This design was run with modified .lib files in place of the original ASAP7 PDK's. Gate delays, capacitances and power were changed (see the excerpt below), so these are not the results of the original ASAP7. The PDK's .lef, .gds and wire RC files are unchanged.

### src/rtl/jtag_soc_mailbox.sv
// jtag_soc_mailbox: SoC-side consumer of the JTAG config byte.
// Sync + debounce, toggle handshake, FWFT RX FIFO, status return.
module jtag_soc_mailbox #(
  parameter int unsigned FIFO_DEPTH    = 4,
  parameter int unsigned STABLE_CYCLES = 2
) (
  input  logic       clk_i,
  input  logic       rst_ni,
  input  logic [7:0] jtag_reg_i,
  output logic [7:0] jtag_reg_o,
  input  logic [6:0] status_i,
  input  logic       status_we_i,
  output logic [6:0] rx_data_o,
  output logic       rx_valid_o,
  input  logic       rx_ready_i,
  output logic [$clog2(FIFO_DEPTH+1)-1:0] rx_count_o
);

  localparam int unsigned AW = $clog2(FIFO_DEPTH);
  localparam int unsigned NW = $clog2(FIFO_DEPTH + 1);
  localparam int unsigned CW =
    (STABLE_CYCLES > 1) ? $clog2(STABLE_CYCLES) : 1;

  localparam logic [CW-1:0] CMAX  = CW'(STABLE_CYCLES - 1);
  localparam logic [NW-1:0] NFULL = NW'(FIFO_DEPTH);

  typedef enum logic [1:0] {
    INIT,
    IDLE,
    SETTLE,
    WAIT_SPACE
  } state_e;

  state_e state;

  logic [7:0]    s1;
  logic [7:0]    s2;
  logic [7:0]    prev;
  logic [1:0]    sync_vld;
  logic [CW-1:0] cnt;
  logic          settled;

  logic [7:0]    r_host;
  logic          r_ack;
  logic          ack_q;
  logic [6:0]    r_status;

  logic [6:0]    mem [FIFO_DEPTH];
  logic [AW-1:0] wr_ptr;
  logic [AW-1:0] rd_ptr;
  logic [NW-1:0] count;
  logic          full;
  logic          push;
  logic          pop;
  logic [6:0]    push_data;

  // two-flop synchroniser plus previous-cycle copy of s2
  always_ff @(posedge clk_i or negedge rst_ni) begin
    if (!rst_ni) begin
      s1       <= '0;
      s2       <= '0;
      prev     <= '0;
      sync_vld <= '0;
    end else begin
      s1       <= jtag_reg_i;
      s2       <= s1;
      prev     <= s2;
      sync_vld <= {sync_vld[0], 1'b1};
    end
  end

  // stability counter; held at zero until the chain holds real data
  always_ff @(posedge clk_i or negedge rst_ni) begin
    if (!rst_ni) begin
      cnt <= '0;
    end else if (!sync_vld[1] || (s2 != prev)) begin
      cnt <= '0;
    end else if (cnt != CMAX) begin
      cnt <= cnt + CW'(1);
    end
  end

  assign settled = sync_vld[1] && (s2 == prev) && (cnt == CMAX);

  assign full = (count == NFULL);
  assign pop  = rx_valid_o && rx_ready_i;

  // push decision for the current FSM state
  always_comb begin
    push      = 1'b0;
    push_data = r_host[6:0];
    unique case (state)
      SETTLE: begin
        if (settled && (s2[7] != r_ack) && !full) begin
          push      = 1'b1;
          push_data = s2[6:0];
        end
      end
      WAIT_SPACE: begin
        if (!full) push = 1'b1;
      end
      default: ;
    endcase
  end

  // handshake FSM: adopt, debounce, push and ack host bytes
  always_ff @(posedge clk_i or negedge rst_ni) begin
    if (!rst_ni) begin
      state  <= INIT;
      r_host <= '0;
      r_ack  <= 1'b0;
    end else begin
      unique case (state)
        INIT: begin
          if (settled) begin
            r_host <= s2;
            r_ack  <= s2[7];
            state  <= IDLE;
          end
        end
        IDLE: begin
          if (s2 != r_host) state <= SETTLE;
        end
        SETTLE: begin
          if (settled) begin
            r_host <= s2;
            if (s2[7] == r_ack) begin
              state <= IDLE;
            end else if (!full) begin
              r_ack <= ~r_ack;
              state <= IDLE;
            end else begin
              state <= WAIT_SPACE;
            end
          end
        end
        WAIT_SPACE: begin
          if (!full) begin
            r_ack <= ~r_ack;
            state <= IDLE;
          end else if (s2 != r_host) begin
            state <= SETTLE;
          end
        end
        default: state <= INIT;
      endcase
    end
  end

  // return byte to the TAP: delayed ack plus status register
  always_ff @(posedge clk_i or negedge rst_ni) begin
    if (!rst_ni) begin
      ack_q    <= 1'b0;
      r_status <= '0;
    end else begin
      ack_q <= r_ack;
      if (status_we_i) r_status <= status_i;
    end
  end

  assign jtag_reg_o = {ack_q, r_status};

  // FIFO storage, no reset needed
  always_ff @(posedge clk_i) begin
    if (push) mem[wr_ptr] <= push_data;
  end

  // FIFO pointers and exact occupancy
  always_ff @(posedge clk_i or negedge rst_ni) begin
    if (!rst_ni) begin
      wr_ptr <= '0;
      rd_ptr <= '0;
      count  <= '0;
    end else begin
      if (push) wr_ptr <= wr_ptr + AW'(1);
      if (pop)  rd_ptr <= rd_ptr + AW'(1);
      unique case ({push, pop})
        2'b10:   count <= count + NW'(1);
        2'b01:   count <= count - NW'(1);
        default: count <= count;
      endcase
    end
  end

  assign rx_valid_o = (count != '0);
  assign rx_data_o  = mem[rd_ptr];
  assign rx_count_o = count;

endmodule

### config.mk
export PLATFORM = asap7
export DESIGN_NAME = jtag_soc_mailbox
export DESIGN_NICKNAME = d
export VERILOG_FILES = /design/src/rtl/jtag_soc_mailbox.sv
export SDC_FILE = /design/constraint.sdc
export NUM_CORES = 1
export LEC_CHECK = 0
export ABC_AREA = 1
export BC_NLDM_LIB_FILES = /design/modified/asap7sc7p5t_AO_RVT_FF_nldm_211120.lib /design/modified/asap7sc7p5t_INVBUF_RVT_FF_nldm_220122.lib /design/modified/asap7sc7p5t_OA_RVT_FF_nldm_211120.lib /design/modified/asap7sc7p5t_SIMPLE_RVT_FF_nldm_211120.lib /design/modified/asap7sc7p5t_SEQ_RVT_FF_nldm_220123.lib
export BUFFER_PORTS_ARGS = -buffer_cell BUFx4_ASAP7_75t_R
export CORE_ASPECT_RATIO = 1.2
export CORE_MARGIN = 2.5
export CORE_UTILIZATION = 59
export CORNER = BC
export CTS_CLUSTER_SIZE = 28
export DETAILED_ROUTE_END_ITERATION = 6
export GPL_TIMING_DRIVEN = 0
export PLACE_DENSITY = 0.83
export SLEW_MARGIN = 20
export SYNTH_ARGS = -nofsm -noshare
export SYNTH_HDL_FRONTEND = slang
export SYNTH_SLANG_ARGS = --single-unit
### constraint.sdc
# times in ps, capacitances in fF
create_clock -name clk_i -period 250 [get_ports clk_i]
set_input_delay 25 -clock clk_i [delete_from_list [all_inputs] [get_ports clk_i]]
set_output_delay 25 -clock clk_i [all_outputs]
set_load 0.5 [all_outputs]
### asap7_excerpts/config.mk
# From asap7/config.mk (excerpt)
# The design's config.mk overrides what is set with ?=.
export DONT_USE_CELLS          = *x1p*_ASAP7* *xp*_ASAP7*
export DONT_USE_CELLS          += SDF* ICG*
export MIN_ROUTING_LAYER       ?= M2
export MIN_CLK_ROUTING_LAYER   ?= M4
export MAX_ROUTING_LAYER       ?= M7
### asap7_excerpts/tech.lef
# From asap7/lef/asap7_tech_1x_201209.lef (excerpt)
LAYER M1
  TYPE ROUTING ;
  DIRECTION VERTICAL ;
  PITCH 0.036 ;
  WIDTH 0.018 ;
END M1
LAYER M2
  TYPE ROUTING ;
  DIRECTION HORIZONTAL ;
  WIDTH 0.018 ;
  PITCH 0.045 0.036 ;
END M2
LAYER M3
  TYPE ROUTING ;
  DIRECTION VERTICAL ;
  PITCH 0.036 ;
  WIDTH 0.018 ;
END M3
LAYER M4
  TYPE ROUTING ;
  DIRECTION HORIZONTAL ;
  PITCH 0.048 ;
  WIDTH 0.024 ;
END M4
LAYER M5
  TYPE ROUTING ;
  DIRECTION VERTICAL ;
  PITCH 0.048 ;
  WIDTH 0.024 ;
END M5
LAYER M6
  TYPE ROUTING ;
  DIRECTION HORIZONTAL ;
  PITCH 0.064 ;
  WIDTH 0.032 ;
END M6
LAYER M7
  TYPE ROUTING ;
  DIRECTION VERTICAL ;
  PITCH 0.064 ;
  WIDTH 0.032 ;
  TYPE ROUTING ;
  DIRECTION VERTICAL ;
END M7
# From asap7/lef/asap7sc7p5t_28_R_1x_220121a.lef (excerpt)
SITE asap7sc7p5t
  CLASS CORE ;
  SIZE 0.054 BY 0.270 ;
END asap7sc7p5t
### asap7_excerpts/setRC.tcl
# From asap7/setRC.tcl (excerpt)
# Resistance in kohm and capacitance in fF, per um of wire. Final timing uses extracted values instead.
set_layer_rc -layer M2 -resistance 4.62311E-02 -capacitance 1.84542E-01
set_layer_rc -layer M3 -resistance 3.63251E-02 -capacitance 1.53955E-01
set_layer_rc -layer M4 -resistance 2.03083E-02 -capacitance 1.89434E-01
set_layer_rc -layer M5 -resistance 1.93005E-02 -capacitance 1.71593E-01
set_layer_rc -layer M6 -resistance 1.18619E-02 -capacitance 1.76146E-01
set_layer_rc -layer M7 -resistance 1.25311E-02 -capacitance 1.47030E-01
set_wire_rc -signal -resistance 3.23151E-02 -capacitance 1.73323E-01
set_wire_rc -clock -resistance 5.13971E-02 -capacitance 1.44549E-01
### asap7_excerpts/modified/cells.lib
/* Modified .lib (not the original ASAP7 values) */
/* Excerpt of the modified library that the flow read. It holds, for a selection of cell families,
   the type with the most instances after synthesis of run 1. Some cells of the worst setup path
   after synthesis of run 1 are included. Some of that path's arcs have their delay table, with only
   the index points near the path's slews and loads. Where several tables fit an arc's edges, the
   slowest sets its delay; tables that set no delay on this path are left out. The other tables are
   samples, cut to their first index points. All files have the units and conditions of the first.
   Everything else is left out. */
/* /design/modified/asap7sc7p5t_AO_RVT_FF_nldm_211120.lib (modified) */
library (asap7sc7p5t_AO_RVT_FF_nldm_211120) {
  delay_model : table_lookup;
  capacitive_load_unit (1,ff);
  leakage_power_unit : "1pW";
  time_unit : "1ps";
  voltage_unit : "1V";
  nom_voltage : 0.77;
  lu_table_template (delay_template_7x7_x1) {
    variable_1 : input_net_transition;
    variable_2 : total_output_net_capacitance;
  }
  power_lut_template (power_template_7x7_x1) {
    variable_1 : input_transition_time;
    variable_2 : total_output_net_capacitance;
  }
  cell (AO21x1_ASAP7_75t_R) {
    area : 0.08748;
    leakage_power () {
      value : 122.202;
    }
    pin (Y) {
      direction : output;
      function : "(A1 * A2) + (B)";
      internal_power () {
        related_pin : "B";
        when : "(!A1 * !A2)";
        rise_power (power_template_7x7_x1) {
          index_1 ("5, 10");
          index_2 ("0.72, 1.44");
          values ( \
            "0.14823, 0.155203", \
            "0.141113, 0.146851" \
          );
        }
      }
    }
    pin (A1) {
      direction : input;
      capacitance : 0.694409;
      rise_capacitance : 0.694409;
      fall_capacitance : 0.684989;
    }
    pin (A2) {
      direction : input;
      capacitance : 0.710274;
      rise_capacitance : 0.710274;
      fall_capacitance : 0.710081;
    }
    pin (B) {
      direction : input;
      capacitance : 0.710599;
      rise_capacitance : 0.702036;
      fall_capacitance : 0.710599;
    }
  }
  cell (AO31x2_ASAP7_75t_R) {
    area : 0.23328;
    pin (Y) {
      direction : output;
      function : "(A1 * A2 * A3) + (B)";
      timing () {
        related_pin : "A1";
        timing_sense : positive_unate;
        timing_type : combinational;
        cell_rise (delay_template_7x7_x1) {
          index_1 ("10, 20, 40");
          index_2 ("2.88, 5.76, 11.52");
          values ( \
            "16.4175, 20.0898, 26.8613", \
            "18.5286, 22.2552, 29.0305", \
            "21.5767, 25.3666, 32.259" \
          );
        }
      }
    }
    pin (A1) {
      direction : input;
      capacitance : 1.385;
      rise_capacitance : 1.36667;
      fall_capacitance : 1.385;
    }
    pin (A2) {
      direction : input;
      capacitance : 1.29659;
      rise_capacitance : 1.29659;
      fall_capacitance : 1.29475;
    }
    pin (A3) {
      direction : input;
      capacitance : 1.28531;
      rise_capacitance : 1.28531;
      fall_capacitance : 1.28355;
    }
    pin (B) {
      direction : input;
      capacitance : 1.11549;
      rise_capacitance : 1.11549;
      fall_capacitance : 1.11472;
    }
  }
}
/* /design/modified/asap7sc7p5t_INVBUF_RVT_FF_nldm_220122.lib (modified) */
library (asap7sc7p5t_INVBUF_RVT_FF_nldm_211120) {
  lu_table_template (delay_template_7x7_x1) {
    variable_1 : input_net_transition;
    variable_2 : total_output_net_capacitance;
  }
  cell (BUFx2_ASAP7_75t_R) {
    area : 0.0729;
    leakage_power () {
      value : 91.3275;
    }
    pin (Y) {
      direction : output;
      function : "A";
    }
    pin (A) {
      direction : input;
      capacitance : 0.698221;
      rise_capacitance : 0.698221;
      fall_capacitance : 0.697814;
    }
  }
  cell (BUFx6f_ASAP7_75t_R) {
    area : 0.1458;
    pin (Y) {
      direction : output;
      function : "A";
      timing () {
        related_pin : "A";
        timing_sense : positive_unate;
        timing_type : combinational;
        cell_rise (delay_template_7x7_x1) {
          index_1 ("20, 40, 80");
          index_2 ("5.76, 11.52, 23.04, 46.08");
          values ( \
            "21.7601, 25.5036, 32.4485, 45.8199", \
            "26.2671, 30.1044, 37.0469, 50.4824", \
            "32.1661, 36.1316, 43.0849, 56.3584" \
          );
        }
      }
    }
    pin (A) {
      direction : input;
      capacitance : 1.61312;
      rise_capacitance : 1.61312;
      fall_capacitance : 1.60884;
    }
  }
  cell (INVx1_ASAP7_75t_R) {
    area : 0.04374;
    leakage_power () {
      value : 26.7453;
    }
    pin (Y) {
      direction : output;
      function : "!A";
      timing () {
        related_pin : "A";
        timing_sense : negative_unate;
        timing_type : combinational;
        cell_rise (delay_template_7x7_x1) {
          index_1 ("5, 10, 20");
          index_2 ("0.72, 1.44");
          values ( \
            "5.50842, 7.60293", \
            "7.07598, 9.38648", \
            "9.29438, 12.3634" \
          );
        }
      }
    }
    pin (A) {
      direction : input;
      capacitance : 0.765762;
      rise_capacitance : 0.765719;
      fall_capacitance : 0.765762;
    }
  }
}
/* /design/modified/asap7sc7p5t_OA_RVT_FF_nldm_211120.lib (modified) */
library (asap7sc7p5t_OA_RVT_FF_nldm_211120) {
  lu_table_template (delay_template_7x7_x1) {
    variable_1 : input_net_transition;
    variable_2 : total_output_net_capacitance;
  }
  power_lut_template (power_template_7x7_x1) {
    variable_1 : input_transition_time;
    variable_2 : total_output_net_capacitance;
  }
  cell (OAI21x1_ASAP7_75t_R) {
    area : 0.11664;
    leakage_power () {
      value : 101.648;
    }
    pin (Y) {
      direction : output;
      function : "(!A1 * !A2) + (!B)";
      timing () {
        related_pin : "B";
        timing_sense : negative_unate;
        timing_type : combinational;
        when : "(!A1 * A2)";
        cell_fall (delay_template_7x7_x1) {
          index_1 ("10, 20, 40");
          index_2 ("0.72, 1.44");
          values ( \
            "6.14945, 7.40013", \
            "7.63925, 9.27373", \
            "9.56311, 11.697" \
          );
        }
      }
      internal_power () {
        related_pin : "B";
        when : "(!A1 * A2)";
        rise_power (power_template_7x7_x1) {
          index_1 ("5, 10, 20");
          index_2 ("0.72, 1.44");
          values ( \
            "0.887695, 0.90486", \
            "0.867131, 0.877488", \
            "0.867377, 0.875237" \
          );
        }
      }
    }
    pin (A1) {
      direction : input;
      capacitance : 1.80925;
      rise_capacitance : 1.80925;
      fall_capacitance : 1.78838;
    }
    pin (A2) {
      direction : input;
      capacitance : 1.57522;
      rise_capacitance : 1.57331;
      fall_capacitance : 1.57522;
    }
    pin (B) {
      direction : input;
      capacitance : 2.01318;
      rise_capacitance : 2.01227;
      fall_capacitance : 2.01318;
    }
  }
}
/* /design/modified/asap7sc7p5t_SIMPLE_RVT_FF_nldm_211120.lib (modified) */
library (asap7sc7p5t_SIMPLE_RVT_FF_nldm_250407) {
  lu_table_template (delay_template_7x7) {
    variable_1 : input_net_transition;
    variable_2 : total_output_net_capacitance;
  }
  cell (AND2x2_ASAP7_75t_R) {
    area : 0.08748;
    cell_leakage_power : 150.793;
    leakage_power () {
      value : 150.793;
    }
    pin (Y) {
      direction : output;
      function : "(A * B)";
    }
    pin (A) {
      direction : input;
      capacitance : 0.735185;
      rise_capacitance : 0.735185;
      fall_capacitance : 0.720507;
    }
    pin (B) {
      direction : input;
      capacitance : 0.750114;
      rise_capacitance : 0.748981;
      fall_capacitance : 0.750114;
    }
  }
  cell (AND3x1_ASAP7_75t_R) {
    area : 0.08748;
    pin (Y) {
      direction : output;
      function : "(A * B * C)";
      timing () {
        related_pin : "A";
        timing_sense : positive_unate;
        timing_type : combinational;
        cell_rise (delay_template_7x7) {
          index_1 ("10, 20, 40");
          index_2 ("0.72, 1.44");
          values ( \
            "15.062, 17.3167", \
            "17.2665, 19.533", \
            "20.236, 22.5252" \
          );
        }
      }
    }
    pin (A) {
      direction : input;
      capacitance : 0.849319;
      rise_capacitance : 0.848149;
      fall_capacitance : 0.849319;
    }
    pin (B) {
      direction : input;
      capacitance : 0.796181;
      rise_capacitance : 0.796181;
      fall_capacitance : 0.781659;
    }
    pin (C) {
      direction : input;
      capacitance : 0.839042;
      rise_capacitance : 0.839042;
      fall_capacitance : 0.823521;
    }
  }
  cell (NAND2x1_ASAP7_75t_R) {
    area : 0.08748;
    cell_leakage_power : 83.246;
    leakage_power () {
      value : 83.246;
    }
    pin (Y) {
      direction : output;
      function : "(!A) + (!B)";
      timing () {
        related_pin : "A";
        timing_sense : negative_unate;
        timing_type : combinational;
        cell_rise (delay_template_7x7) {
          index_1 ("5, 10, 20");
          index_2 ("0.72, 1.44");
          values ( \
            "10.7018, 13.4649", \
            "12.9637, 15.7433", \
            "16.9661, 20.2734" \
          );
        }
      }
    }
    pin (A) {
      direction : input;
      capacitance : 1.29478;
      rise_capacitance : 1.29478;
      fall_capacitance : 1.25437;
    }
    pin (B) {
      direction : input;
      capacitance : 1.29666;
      rise_capacitance : 1.29473;
      fall_capacitance : 1.29666;
    }
  }
  cell (NOR2x1_ASAP7_75t_R) {
    area : 0.08748;
    cell_leakage_power : 54.5888;
    leakage_power () {
      value : 54.5888;
    }
    pin (Y) {
      direction : output;
      function : "(!A * !B)";
    }
    pin (A) {
      direction : input;
      capacitance : 1.29643;
      rise_capacitance : 1.25277;
      fall_capacitance : 1.29643;
    }
    pin (B) {
      direction : input;
      capacitance : 1.31399;
      rise_capacitance : 1.31399;
      fall_capacitance : 1.31165;
    }
  }
  cell (NOR2x2_ASAP7_75t_R) {
    area : 0.1458;
    pin (Y) {
      direction : output;
      function : "(!A * !B)";
      timing () {
        related_pin : "B";
        timing_sense : negative_unate;
        timing_type : combinational;
        cell_rise (delay_template_7x7) {
          index_1 ("10, 20");
          index_2 ("2.88, 5.76, 11.52");
          values ( \
            "9.57951, 13.4041, 20.9057", \
            "12.0381, 16.54, 24.08" \
          );
        }
      }
    }
    pin (A) {
      direction : input;
      capacitance : 2.50889;
      rise_capacitance : 2.42615;
      fall_capacitance : 2.50889;
    }
    pin (B) {
      direction : input;
      capacitance : 2.64963;
      rise_capacitance : 2.64963;
      fall_capacitance : 2.64461;
    }
  }
  cell (OR2x2_ASAP7_75t_R) {
    area : 0.08748;
    cell_leakage_power : 175.15;
    leakage_power () {
      value : 175.15;
    }
    pin (Y) {
      direction : output;
      function : "(A) + (B)";
    }
    pin (A) {
      direction : input;
      capacitance : 0.717649;
      rise_capacitance : 0.701889;
      fall_capacitance : 0.717649;
    }
    pin (B) {
      direction : input;
      capacitance : 0.715053;
      rise_capacitance : 0.715053;
      fall_capacitance : 0.714339;
    }
  }
  cell (OR3x2_ASAP7_75t_R) {
    area : 0.10206;
    pin (Y) {
      direction : output;
      function : "(A) + (B) + (C)";
      timing () {
        related_pin : "A";
        timing_sense : positive_unate;
        timing_type : combinational;
        cell_fall (delay_template_7x7) {
          index_1 ("5, 10, 20");
          index_2 ("1.44, 2.88, 5.76");
          values ( \
            "17.9621, 20.2693, 24.0042", \
            "18.9254, 21.2255, 24.9616", \
            "21.1774, 23.4726, 27.2027" \
          );
        }
      }
    }
    pin (A) {
      direction : input;
      capacitance : 0.818214;
      rise_capacitance : 0.818214;
      fall_capacitance : 0.81692;
    }
    pin (B) {
      direction : input;
      capacitance : 0.766417;
      rise_capacitance : 0.751615;
      fall_capacitance : 0.766417;
    }
    pin (C) {
      direction : input;
      capacitance : 0.80426;
      rise_capacitance : 0.78796;
      fall_capacitance : 0.80426;
    }
  }
  cell (TIEHIx1_ASAP7_75t_R) {
    area : 0.04374;
    cell_leakage_power : 1.38375;
    leakage_power () {
      value : 1.38375;
    }
    pin (H) {
      direction : output;
      function : "1";
    }
  }
  cell (XNOR2x2_ASAP7_75t_R) {
    area : 0.16038;
    cell_leakage_power : 128.123;
    leakage_power () {
      value : 128.123;
    }
    pin (Y) {
      direction : output;
      function : "(A * B) + (!A * !B)";
    }
    pin (A) {
      direction : input;
      capacitance : 1.37444;
      rise_capacitance : 1.3663;
      fall_capacitance : 1.37444;
    }
    pin (B) {
      direction : input;
      capacitance : 1.28821;
      rise_capacitance : 1.28821;
      fall_capacitance : 1.16614;
    }
  }
  cell (XOR2x2_ASAP7_75t_R) {
    area : 0.16038;
    pin (Y) {
      direction : output;
      function : "(A * !B) + (!A * B)";
      timing () {
        related_pin : "B";
        timing_sense : non_unate;
        timing_type : combinational;
        cell_fall (delay_template_7x7) {
          index_1 ("10, 20, 40");
          index_2 ("1.44, 2.88");
          values ( \
            "19.3649, 21.8632", \
            "21.6242, 24.1205", \
            "25.4285, 27.9813" \
          );
        }
      }
    }
    pin (A) {
      direction : input;
      capacitance : 1.2647;
      rise_capacitance : 1.16677;
      fall_capacitance : 1.2647;
    }
    pin (B) {
      direction : input;
      capacitance : 1.37381;
      rise_capacitance : 1.37381;
      fall_capacitance : 1.3655;
    }
  }
}
/* /design/modified/asap7sc7p5t_SEQ_RVT_FF_nldm_220123.lib (modified) */
library (asap7sc7p5t_SEQ_RVT_FF_nldm_220123) {
  lu_table_template (delay_template_7x7) {
    variable_1 : input_net_transition;
    variable_2 : total_output_net_capacitance;
  }
  power_lut_template (passive_power_template_7x1) {
    variable_1 : input_transition_time;
  }
  cell (DFFASRHQNx1_ASAP7_75t_R) {
    area : 0.37908;
    leakage_power () {
      value : 156.35;
    }
    pin (QN) {
      direction : output;
      function : "IQN";
      timing () {
        related_pin : "CLK";
        timing_sense : non_unate;
        timing_type : rising_edge;
        cell_rise (delay_template_7x7) {
          index_1 ("5, 10");
          index_2 ("1.44, 2.88, 5.76");
          values ( \
            "34.8092, 39.8226, 48.1457", \
            "36.1209, 41.1367, 49.4581" \
          );
        }
      }
    }
    pin (CLK) {
      direction : input;
      capacitance : 0.719507;
      rise_capacitance : 0.719507;
      fall_capacitance : 0.71923;
      internal_power () {
        when : "(!D * !RESETN * !SETN * !QN)";
        rise_power (passive_power_template_7x1) {
          index_1 ("5, 10");
          values ( \
            "0.65562, 0.646134" \
          );
        }
      }
    }
    pin (D) {
      direction : input;
      capacitance : 0.891503;
      rise_capacitance : 0.891503;
      fall_capacitance : 0.887331;
    }
    pin (RESETN) {
      direction : input;
      capacitance : 1.14816;
      rise_capacitance : 1.14816;
      fall_capacitance : 1.14443;
    }
    pin (SETN) {
      direction : input;
      capacitance : 1.66518;
      rise_capacitance : 1.66182;
      fall_capacitance : 1.66518;
    }
    ff (IQN,IQNN) {
      clear : "!SETN";
      clocked_on : "CLK";
      next_state : "!D";
      preset : "!RESETN";
    }
  }
}
The following results are with the modified .lib, not the original.
# Use of the excerpt's cells after synthesis of run 1
[synth_cells_by_type] lib_cell="AO21x1" count=64 total_area_um2=5.599
[synth_cells_by_type] lib_cell="INVx1" count=57 total_area_um2=2.493
[synth_cells_by_type] lib_cell="DFFASRHQNx1" count=53 total_area_um2=20.091
[synth_cells_by_type] lib_cell="OAI21x1" count=32 total_area_um2=3.732
[synth_cells_by_type] lib_cell="NOR2x1" count=19 total_area_um2=1.662
[synth_cells_by_type] lib_cell="BUFx2" count=11 total_area_um2=0.802
[synth_cells_by_type] lib_cell="XNOR2x2" count=10 total_area_um2=1.604
[synth_cells_by_type] lib_cell="XOR2x2" count=9 total_area_um2=1.443
[synth_cells_by_type] lib_cell="NAND2x1" count=9 total_area_um2=0.787
[synth_cells_by_type] lib_cell="AND2x2" count=8 total_area_um2=0.700
[synth_cells_by_type] lib_cell="AND3x1" count=4 total_area_um2=0.350
[synth_cells_by_type] lib_cell="BUFx6f" count=3 total_area_um2=0.437
[synth_cells_by_type] lib_cell="OR2x2" count=3 total_area_um2=0.262
[synth_cells_by_type] lib_cell="AO31x2" count=1 total_area_um2=0.233
[synth_cells_by_type] lib_cell="NOR2x2" count=1 total_area_um2=0.146
[synth_cells_by_type] lib_cell="OR3x2" count=1 total_area_um2=0.102
[synth_cells_by_type] lib_cell="TIEHIx1" count=1 total_area_um2=0.044
[synth_cells_by_type] lib_cell="other types (15)" count=78 total_area_um2=14.405
[synth_cells_by_type] lib_cell="all cells" count=364 total_area_um2=54.894

# Cell delays on the worst setup path before layout of run 1
# OpenSTA, ideal clock, no wires.
[synth_path_start] path_kind="flip-flop to flip-flop" launch_clk_at_ps=0.0
[synth_path_arcs] lib_cell="DFFASRHQNx1" arc="CLK to QN" edges="rise to rise" input_slew_ps=0.0 load_cap_fF=5.51 arc_delay_ps=46.1
[synth_path_arcs] lib_cell="XOR2x2" arc="B to Y" edges="rise to fall" input_slew_ps=36.5 load_cap_fF=0.82 arc_delay_ps=23.7
[synth_path_arcs] lib_cell="OR3x2" arc="A to Y" edges="fall to fall" input_slew_ps=7.3 load_cap_fF=2.64 arc_delay_ps=20.3
[synth_path_arcs] lib_cell="NOR2x2" arc="B to Y" edges="fall to rise" input_slew_ps=10.5 load_cap_fF=3.51 arc_delay_ps=10.5
[synth_path_arcs] lib_cell="AO31x2" arc="A1 to Y" edges="rise to rise" input_slew_ps=15.2 load_cap_fF=7.23 arc_delay_ps=22.9
[synth_path_arcs] lib_cell="AND3x1" arc="A to Y" edges="rise to rise" input_slew_ps=22.4 load_cap_fF=0.84 arc_delay_ps=18.0
[synth_path_arcs] lib_cell="BUFx3" arc="A to Y" edges="rise to rise" input_slew_ps=8.8 load_cap_fF=8.48 arc_delay_ps=25.4
[synth_path_arcs] lib_cell="BUFx6f" arc="A to Y" edges="rise to rise" input_slew_ps=25.6 load_cap_fF=12.08 arc_delay_ps=27.1
[synth_path_arcs] lib_cell="AO21x1" arc="A1 to Y" edges="rise to rise" input_slew_ps=20.3 load_cap_fF=2.01 arc_delay_ps=15.8
[synth_path_arcs] lib_cell="OAI21x1" arc="B to Y" edges="rise to fall" input_slew_ps=13.3 load_cap_fF=0.89 arc_delay_ps=7.0
[synth_path_end] t_arrival_ps=216.9 t_required_ps=240.1 slack_ps=23.3

The following results are with the modified .lib, not the original.
==> results.cfg, run 1 <==
[run_status]
status = finished clean

[routing]
drcViolationCount = 0
drt_iter0_drc = 113
routedWlPerCell_um = 1.58
drt_pass1_iterations = 4
via_count = 3525
vias_per_cell = 5.86
routed_wl_um = 954
antenna_left = 0

[floorplanning]
io_pins = 38
die_area_um2 = 215
die_h_um = 15.6
rows = 38
die_w_um = 13.8
core_area_um2 = 89.8
initial_utilization_pct = 61.2

[worst_setup_path]
cp_cell_sequence = INVx2, BUFx6f, AO21x1, AO21x1, NAND2x1, BUFx4f
critPathMaxStageDelay_ps = 51
worstSetupPathType = register to primary output
startpoint_type = register
cp_slowest_cell = DFFASRHQNx1
cp.arrival_ps = 221
required_ps = 225
startpoint = rd_ptr[1]
r2r_start = s2[7]
endpoint_kind = primary output
crit_top_cell = AO21x1
path_max_fanout = 5

[layout]
final_nets = 540
drive_gt1_share_pct = 31.7
stdcell_count = 602
syn2layout_area_growth_pct = 25.8
stdcell_area_um2 = 69.1
regArea_um2 = 28.3
num-fill-cells = 415
diodes = 0
multi_input_area_um2 = 22.6

[sta]
slew-limit-headroom_pct = 44.5
rsz0062_at_grt = yes
setup_violations = 0
maxSlewViolCount = 0
hold_viol_final = 0
worst_slew_pin_slew_ps = 178
whs_ps = 5.69
finClkSkew_ps = 6.84
setup_slack_ps = 3.95
fin_crit_sh_pct = 98.4
max_clock_freq_mhz = 4060
period_minus_slack_ps = 246

[logic_synthesis]
synthesis.area_um2 = 54.9
ys_warn_count = 1
synth_largest_area_cell = DFFASRHQNx1
synth_top_area_share_pct = 36.6
syn_inst = 364
ys_seq_area_share_pct = 51.5
async_flop_share_pct = 65.4
synthDistinctLibCells = 32
synth_commonest_cells = 64 x AO21x1, 57 x INVx1, 53 x DFFASRHQNx1
synth_flop_cell = DFFASRHQNx1
synth_most_common_cell = AO21x1
avgSynthCellArea_um2 = 0.151
synth.top_cells.by_area = DFFASRHQNx1 37%, DFFHQNx1 15%, AO21x1 10%
synth-seq-cells = 81

[placed_design]
port_buffers = 36
gp_congestion = 0.563
dp_cells = 529
post-place-ws_ps = 8.28
place_area_um2 = 63.1
dp_hpwl_um = 691

[clock_network]
root_buffer = BUFx2
path_clk_slew_ps = 46
cts_buffer_depth = 2
cts-buffers-inserted = 9
cts_num_sinks = 81
clk_latency_ps = 69
htreeDepth = 3
cts_tree = done

[min_path]
hold_path_startpoint = status_i[3]
min-delay-path-class = input pin to register

[grt]
grt_pass1_vias = 3410
grt_pass1_wl_mm = 1.57
grt_start_max_net_pins = 54
gr-total-overflow = 0
grt_use_total_pct = 5.54

[power_and_ir_drop]
leakage_nw = 40.6
vdd_drop_max_uv = 10000
p_per_area_nw_per_um2 = 27200

[flow_run]
drv_cap = 0
repair_timing:
item | 4_1_cts | 5_1_grt
endpoints found under the setup margin | 7 | 36
gates cloned | 0 | 1
setup buffers | 4 | 7
resized for setup | 6 | 11
pin swaps | 0 | 15
hold buffers | 45 | 1
hold endpoints to repair | 38 | 4
worst max-delay path: cells and delay by family (launching register included):
family          cells  cell delay [ps]
compound gates      2               28
buf+inv             3               56
flops               1               51
simple gates        1               16
kinds of logic (layout without fill, tap and decap cells):
kind of cell	Yosys count	count (layout)	synth area share, %
simple gates	54	54	9.51
other cells	1	54	0.0797
xor+xnor	22	22	6.51
compound gates	132	132	25.2
flops	81	81	51.5
buf+inv	74	183	7.28
per-stage QoR:
stage / TNS (ps) / util, % / total power [mW]
after global placement: 0 / 70.3 / 1.46
after detailed placement: 0 / 70.3 / 1.46
after floorplan: 0 / - / 1.27
final: 0 / 76.9 / 1.88
after global routing: -31.1 / 76.9 / 1.92
after CTS: 0 / 75.8 / 1.85
flip-flops by register name, summed over array words and instances (netlist names):
signal	cells
mem	28
prev	8
r_host	8
s1	8
s2	8
r_status	7
rx_count_o	3
rd_ptr	2
state	2
sync_vld	2
wr_ptr	2
ack_q	1
cnt	1
r_ack	1
final timing paths:
path,endpoint,slack (ps),cells past startpoint
worst max-delay path,rx_data_o[4],4,6
worst min-delay path,r_status[3],6,4
worst max register to register,rx_count_o[0],8,8
worst min register to register,s2[7],26,1
max in group asynchronous,s1[5],180,3
min in group asynchronous,rx_count_o[1],15,3
power breakdown:
group          total (mW)  internal (mW)  switching, mW
Clock               0.345          0.132          0.213
Sequential          0.907          0.869         0.0386
Combinational       0.623          0.394          0.229
placed cells by master (no fill, tap or decap):
cell         count
TIEHIx1         54
BUFx6f           6
AOI22x1          2
INVx3            3
OR3x2            1
AO31x2           1
INVx2            5
XNOR2x1          2
BUFx8            1
AOI21x1         30
AND2x2           8
BUFx4f          10
AND5x1           1
BUFx4           29
DFFHQNx1        28
XOR2x2           9
OAI21x1         32
NOR2x2           1
OA21x2           1
XOR2x1           1
AND4x1           2
NAND2x2          4
AOI211x1         2
BUFx2           65
AND3x1           4
DFFASRHQNx1     53
BUFx3            9
NOR2x1          19
NAND2x1          9
INVx1           55
AO21x1          64
OR2x2            3
AND3x4           1
XNOR2x2         10
OR4x1            1
area by class of cell:
type / instances / share of cell area [%]
Sequential cell: 81 / 40.9
Multi-Input combinational cell: 208 / 32.7
Timing Repair Buffer: 94 / 12.0
Inverter: 58 / 3.76
Tie cell: 54 / 3.42
Tap cell: 76 / 3.21
Buffer: 15 / 2.20
Clock buffer: 11 / 1.31
Clock inverter: 5 / 0.465
metal layers:
metal | global-route usage [%] | up-vias | routed length (um)
M1 | - | 1426 | -
M2 | 10.2 | 1923 | 317
M3 | 12.2 | 143 | 522
M4 | 2.23 | 33 | 78
M5 | 2.16 | 0 | 35
M6 | 0 | 0 | 0
M7 | 0 | - | 0
No activity file was read; power rests on OpenSTA's default activity.
==> run 2: changes to the inputs <==
- CELL_PAD_IN_SITES_DETAIL_PLACEMENT: default -> 0
- CELL_PAD_IN_SITES_GLOBAL_PLACEMENT: default -> 2
- CORE_UTILIZATION: 59 -> 41
The following results are with the modified .lib, not the original.
==> results.cfg, run 2 (synthesis gave the netlist of run 1 again) <==
[layout]
largest_reg_flops = 28
final_nets = 535
postLayoutCoreUtil_pct = 53.2
regMostFlops = mem
drive_gt1_share_pct = 31.1
final_cell_mix = 64 x AO21x1, 56 x BUFx2, 55 x INVx1
syn2layout_area_growth_pct = 26.1
stdcell_area_um2 = 69.2
final_common_cell = AO21x1
diodes = 0

[routing]
m2_length_um = 350
drt_pass1_iterations = 4
wl_m4_um = 58
antenna_left = 0
routedWlPerCell_um = 1.57
route.m3.wl_um = 526
vias_per_cell = 5.66
drcViolationCount = 0
via_count = 3470
drt_iter0_drc = 66
routed_wl_um = 962

[sta]
setup_violations = 0
setup_slack_ps = 6.98
worst_slew_pin_slew_ps = 198
finClkSkew_ps = 4.47
final.setup.tns_ps = 0
period_minus_slack_ps = 243
rsz0062_at_grt = no
slew-limit-headroom_pct = 38.1
fin_crit_sh_pct = 97.2
maxSlewViolCount = 0
hold_viol_final = 0
max_clock_freq_mhz = 4110

[power_and_ir_drop]
p_per_area_nw_per_um2 = 27800
vdd_drop_max_uv = 10600
leakage_nw = 40.3
fin_total_pwr_mw = 1.92

[placed_design]
port_buffers = 36
dp_hpwl_um = 736
post-place-ws_ps = 5.53
place_area_um2 = 63.6
gp_congestion = 0.518

[floorplanning]
initial_utilization_pct = 42.2
io_pins = 38
die_h_um = 17.7
rows = 46
core_area_um2 = 130
die_area_um2 = 275
die_w_um = 15.6

[worst_setup_path]
ff2ff_path_depth = 8
ff2ff_setup_slack_ps = 7
endpoint_kind = register
crit_family = simple AND/OR/NAND/NOR gates
path_buf_inv = 1
path_max_fanout = 8
r2r_end = mem[3][2]
startpoint_type = register
required_ps = 304
critPathMaxStageDelay_ps = 54
cp_slowest_cell = DFFASRHQNx1
cp.arrival_ps = 297
r2r_start = s2[7]
cp_cell_sequence = XOR2x2, OR3x2, NOR2x2, AO31x2, AND3x1, BUFx3, NAND2x2, OAI21x1
worstSetupPathType = register to register

[clock_network]
cts_buffer_depth = 2
path_clk_slew_ps = 28
root_buffer = BUFx4
cts_tree = done
cts-buffers-inserted = 9
htreeDepth = 3
cts_num_sinks = 81
clk_latency_ps = 65

[flow_run]
drv_cap = 0

[run_status]
status = finished clean

[grt]
gr-total-overflow = 0
grt_pass1_wl_mm = 1.61
grt_use_total_pct = 4.40
grt_start_max_net_pins = 54
grt_pass1_vias = 3416

[min_path]
min-delay-path-class = input pin to asynchronous set/reset pin
==> run 2: power breakdown <==
part	internal, mW	leakage (nW)	switching, mW	total [mW]
clock network	0.208	1.13	0.204	0.412
logic	0.389	30.9	0.219	0.608
registers	0.866	8.23	0.0373	0.903
==> run 2: how the worst max path moves through the flow <==
stage,depth (start not counted),slack (ps),end,start
floorplan,9,23,mem[3][0],s2[7]
global placement,9,7,mem[1][3],s2[0]
detailed placement,9,6,mem[1][3],s2[0]
CTS,9,2,mem[3][3],s2[0]
global route,8,0.002,mem[3][1],s2[7]
finish,8,7,mem[3][2],s2[7]
==> run 2: metrics by stage <==
step | cells | hold slack (ps)
2_1_floorplan | 417 | 10.5
3_3_place_gp | 545 | 28.7
3_5_place_dp | 545 | 29.0
4_1_cts | 607 | 0.347
5_1_grt | 613 | 1.23
6_report | 613 | 1.30
==> run 2: per-layer routing <==
metal  track usage [%]  part of all wire, %  up-vias
M1                   -                    -     1416
M2                8.37                   36     1917
M3                9.67                   55      103
M4                1.77                  6.0       34
M5                1.42                  2.7        0
M6                   0                    0        0
M7                   0                    0        -
==> run 2: repair_timing <==
action / CTS / global route
hold buffers: 44 / 0
gates cloned: 0 / 1
resized for setup: 6 / 0
endpoints found under the setup margin: 7 / 35
hold endpoints to repair: 22 / 0
pin swaps: 0 / 1
setup buffers: 3 / 5
==> run 2: layout make-up <==
| class | instances | area [um^2] |
|---|---|---|
| inverter | 58 | 2.60 |
| multi-input combinational | 208 | 22.6 |
| buffer | 15 | 1.46 |
| sequential | 81 | 28.3 |
| tie | 54 | 2.36 |
| clock buffer | 14 | 1.37 |
| timing repair buffer | 89 | 7.77 |
| tap | 92 | 2.68 |
| clock inverter | 2 | 0.131 |
| fill | 711 | 60.9 |
==> run 3: changes to the inputs <==
- CORE_UTILIZATION: 41 -> 30
- CTS_CLUSTER_SIZE: 28 -> default
- PLACE_DENSITY: 0.83 -> 0.65
The following results are with the modified .lib, not the original.
==> results.cfg, run 3 (synthesis gave the netlist of run 1 again) <==
[layout]
drive_gt1_share_pct = 31.5
stdcell_count = 632
final_nets = 538
final_cell_mix = 64 x AO21x1, 55 x INVx1, 54 x BUFx2, 54 x TIEHIx1, 53 x DFFASRHQNx1
final_common_cell = AO21x1
diodes = 0
largest_reg_flops = 28
syn2layout_area_growth_pct = 28.3
num-fill-cells = 889
regMostFlops = mem

[power_and_ir_drop]
leakage_nw = 41.1
vdd_drop_max_uv = 5560
p_per_area_nw_per_um2 = 28900

[run_status]
status = finished clean

[floorplanning]
rows = 54
initial_utilization_pct = 30.7
die_area_um2 = 344
die_h_um = 19.8
die_w_um = 17.3
core_area_um2 = 179
io_pins = 38

[sta]
fin_crit_sh_pct = 97.3
maxSlewViolCount = 0
finClkSkew_ps = 4.54
setup_violations = 0
max_clock_freq_mhz = 4110
rsz0062_at_grt = yes
slew-limit-headroom_pct = 45.4
setup_slack_ps = 6.70
worst_slew_pin_slew_ps = 175
hold_viol_final = 0
period_minus_slack_ps = 243

[placed_design]
post-place-ws_ps = 4.46
dp_cells = 561
port_buffers = 36
dp_hpwl_um = 754
gp_congestion = 0.514

[clock_network]
cts_tree = done
clk_latency_ps = 67
htreeDepth = 3
root_buffer = BUFx4
cts_num_sinks = 81
cts-buffers-inserted = 9
cts_buffer_depth = 2
path_clk_slew_ps = 29

[worst_setup_path]
startpoint_type = register
path_max_fanout = 10
ff2ff_path_depth = 8
endpoint_kind = register
startpoint = s2[7]
r2r_end = wr_ptr[1]
ff2ff_setup_slack_ps = 7
cp.arrival_ps = 298
required_ps = 305
r2r_start = s2[7]
worstSetupPathType = register to register

[grt]
grt_pass1_wl_mm = 1.69
grt_pass1_vias = 3468
grt_use_total_pct = 3.83
grt_start_max_net_pins = 54
gr-total-overflow = 0

[routing]
vias_per_cell = 5.58
via_count = 3526
drt_iter0_drc = 70
routed_wl_mm = 1.01
drcViolationCount = 0
routedWlPerCell_um = 1.59
drt_pass1_iterations = 3
antenna_left = 0

[flow_run]
drv_cap = 0

[min_path]
min-delay-path-class = input pin to asynchronous set/reset pin
## run 3: worst max-delay path by stage
stage | cells after the start | end
floorplan | 9 | mem[3][0]
global placement | 9 | mem[1][2]
detailed placement | 9 | mem[1][2]
CTS | 9 | mem[3][2]
global route | 5 | rx_data_o[6]
finish | 8 | wr_ptr[1]
## run 3: what timing repair did
item,4_1_cts,5_1_grt
setup buffers,2,8
gates resized for setup,6,3
hold buffers,45,0
pin swaps,0,8
cloned,0,1
endpoints found under the setup margin,7,36
hold endpoints to repair,20,0
## run 3: final cells by class
class | instances | area (um^2) | area share, %
Clock inverter | 3 | 0.219 | 0.310
Multi-Input combinational cell | 208 | 22.6 | 32.1
Tap cell | 108 | 3.15 | 4.47
Buffer | 15 | 1.46 | 2.07
Sequential cell | 81 | 28.3 | 40.1
Inverter | 58 | 2.60 | 3.68
Tie cell | 54 | 2.36 | 3.35
Timing Repair Buffer | 92 | 8.06 | 11.4
Clock buffer | 13 | 1.74 | 2.46
## run 3: where the power goes
| part | internal [mW] | switching, mW | total (mW) |
|---|---|---|---|
| clock network | 0.297 | 0.221 | 0.518 |
| registers | 0.866 | 0.0377 | 0.904 |
| logic | 0.391 | 0.223 | 0.614 |
## run 3: metal layers
metal | vias to the layer above | routed length (um) | GRT usage (%)
M3 | 80 | 510 | 7.92
M2 | 1991 | 399 | 7.72
M7 | - | 0 | 0
M1 | 1423 | - | -
M6 | 0 | 0 | 0
M5 | 0 | 38 | 1.34
M4 | 32 | 58 | 1.65
## run 3: stage by stage
| step | total power, mW | hold slack [ps] | TNS (ps) | instance area, um^2 | util [%] |
|---|---|---|---|---|---|
| floorplan | 1.27 | 10.5 | 0 | 57.2 | - |
| global placement | 1.47 | 28.7 | 0 | 64.0 | 35.8 |
| detailed placement | 1.47 | 28.9 | 0 | 64.0 | 35.8 |
| CTS | 2.02 | 7.03 | 0 | 69.6 | 38.9 |
| global route | 2.09 | 6.80 | -4.21 | 70.4 | 39.4 |
| finish | 2.04 | 7.13 | 0 | 70.4 | 39.4 |
## run 3: critical path, stage by stage, from the launching register on
cell and delay, ps:
DFFASRHQNx1 53, XOR2x2 24, OR3x2 20, NOR2x2 11, AO31x2 24, AND3x1 20, BUFx3 27, BUFx6f 28
XOR2x1 18
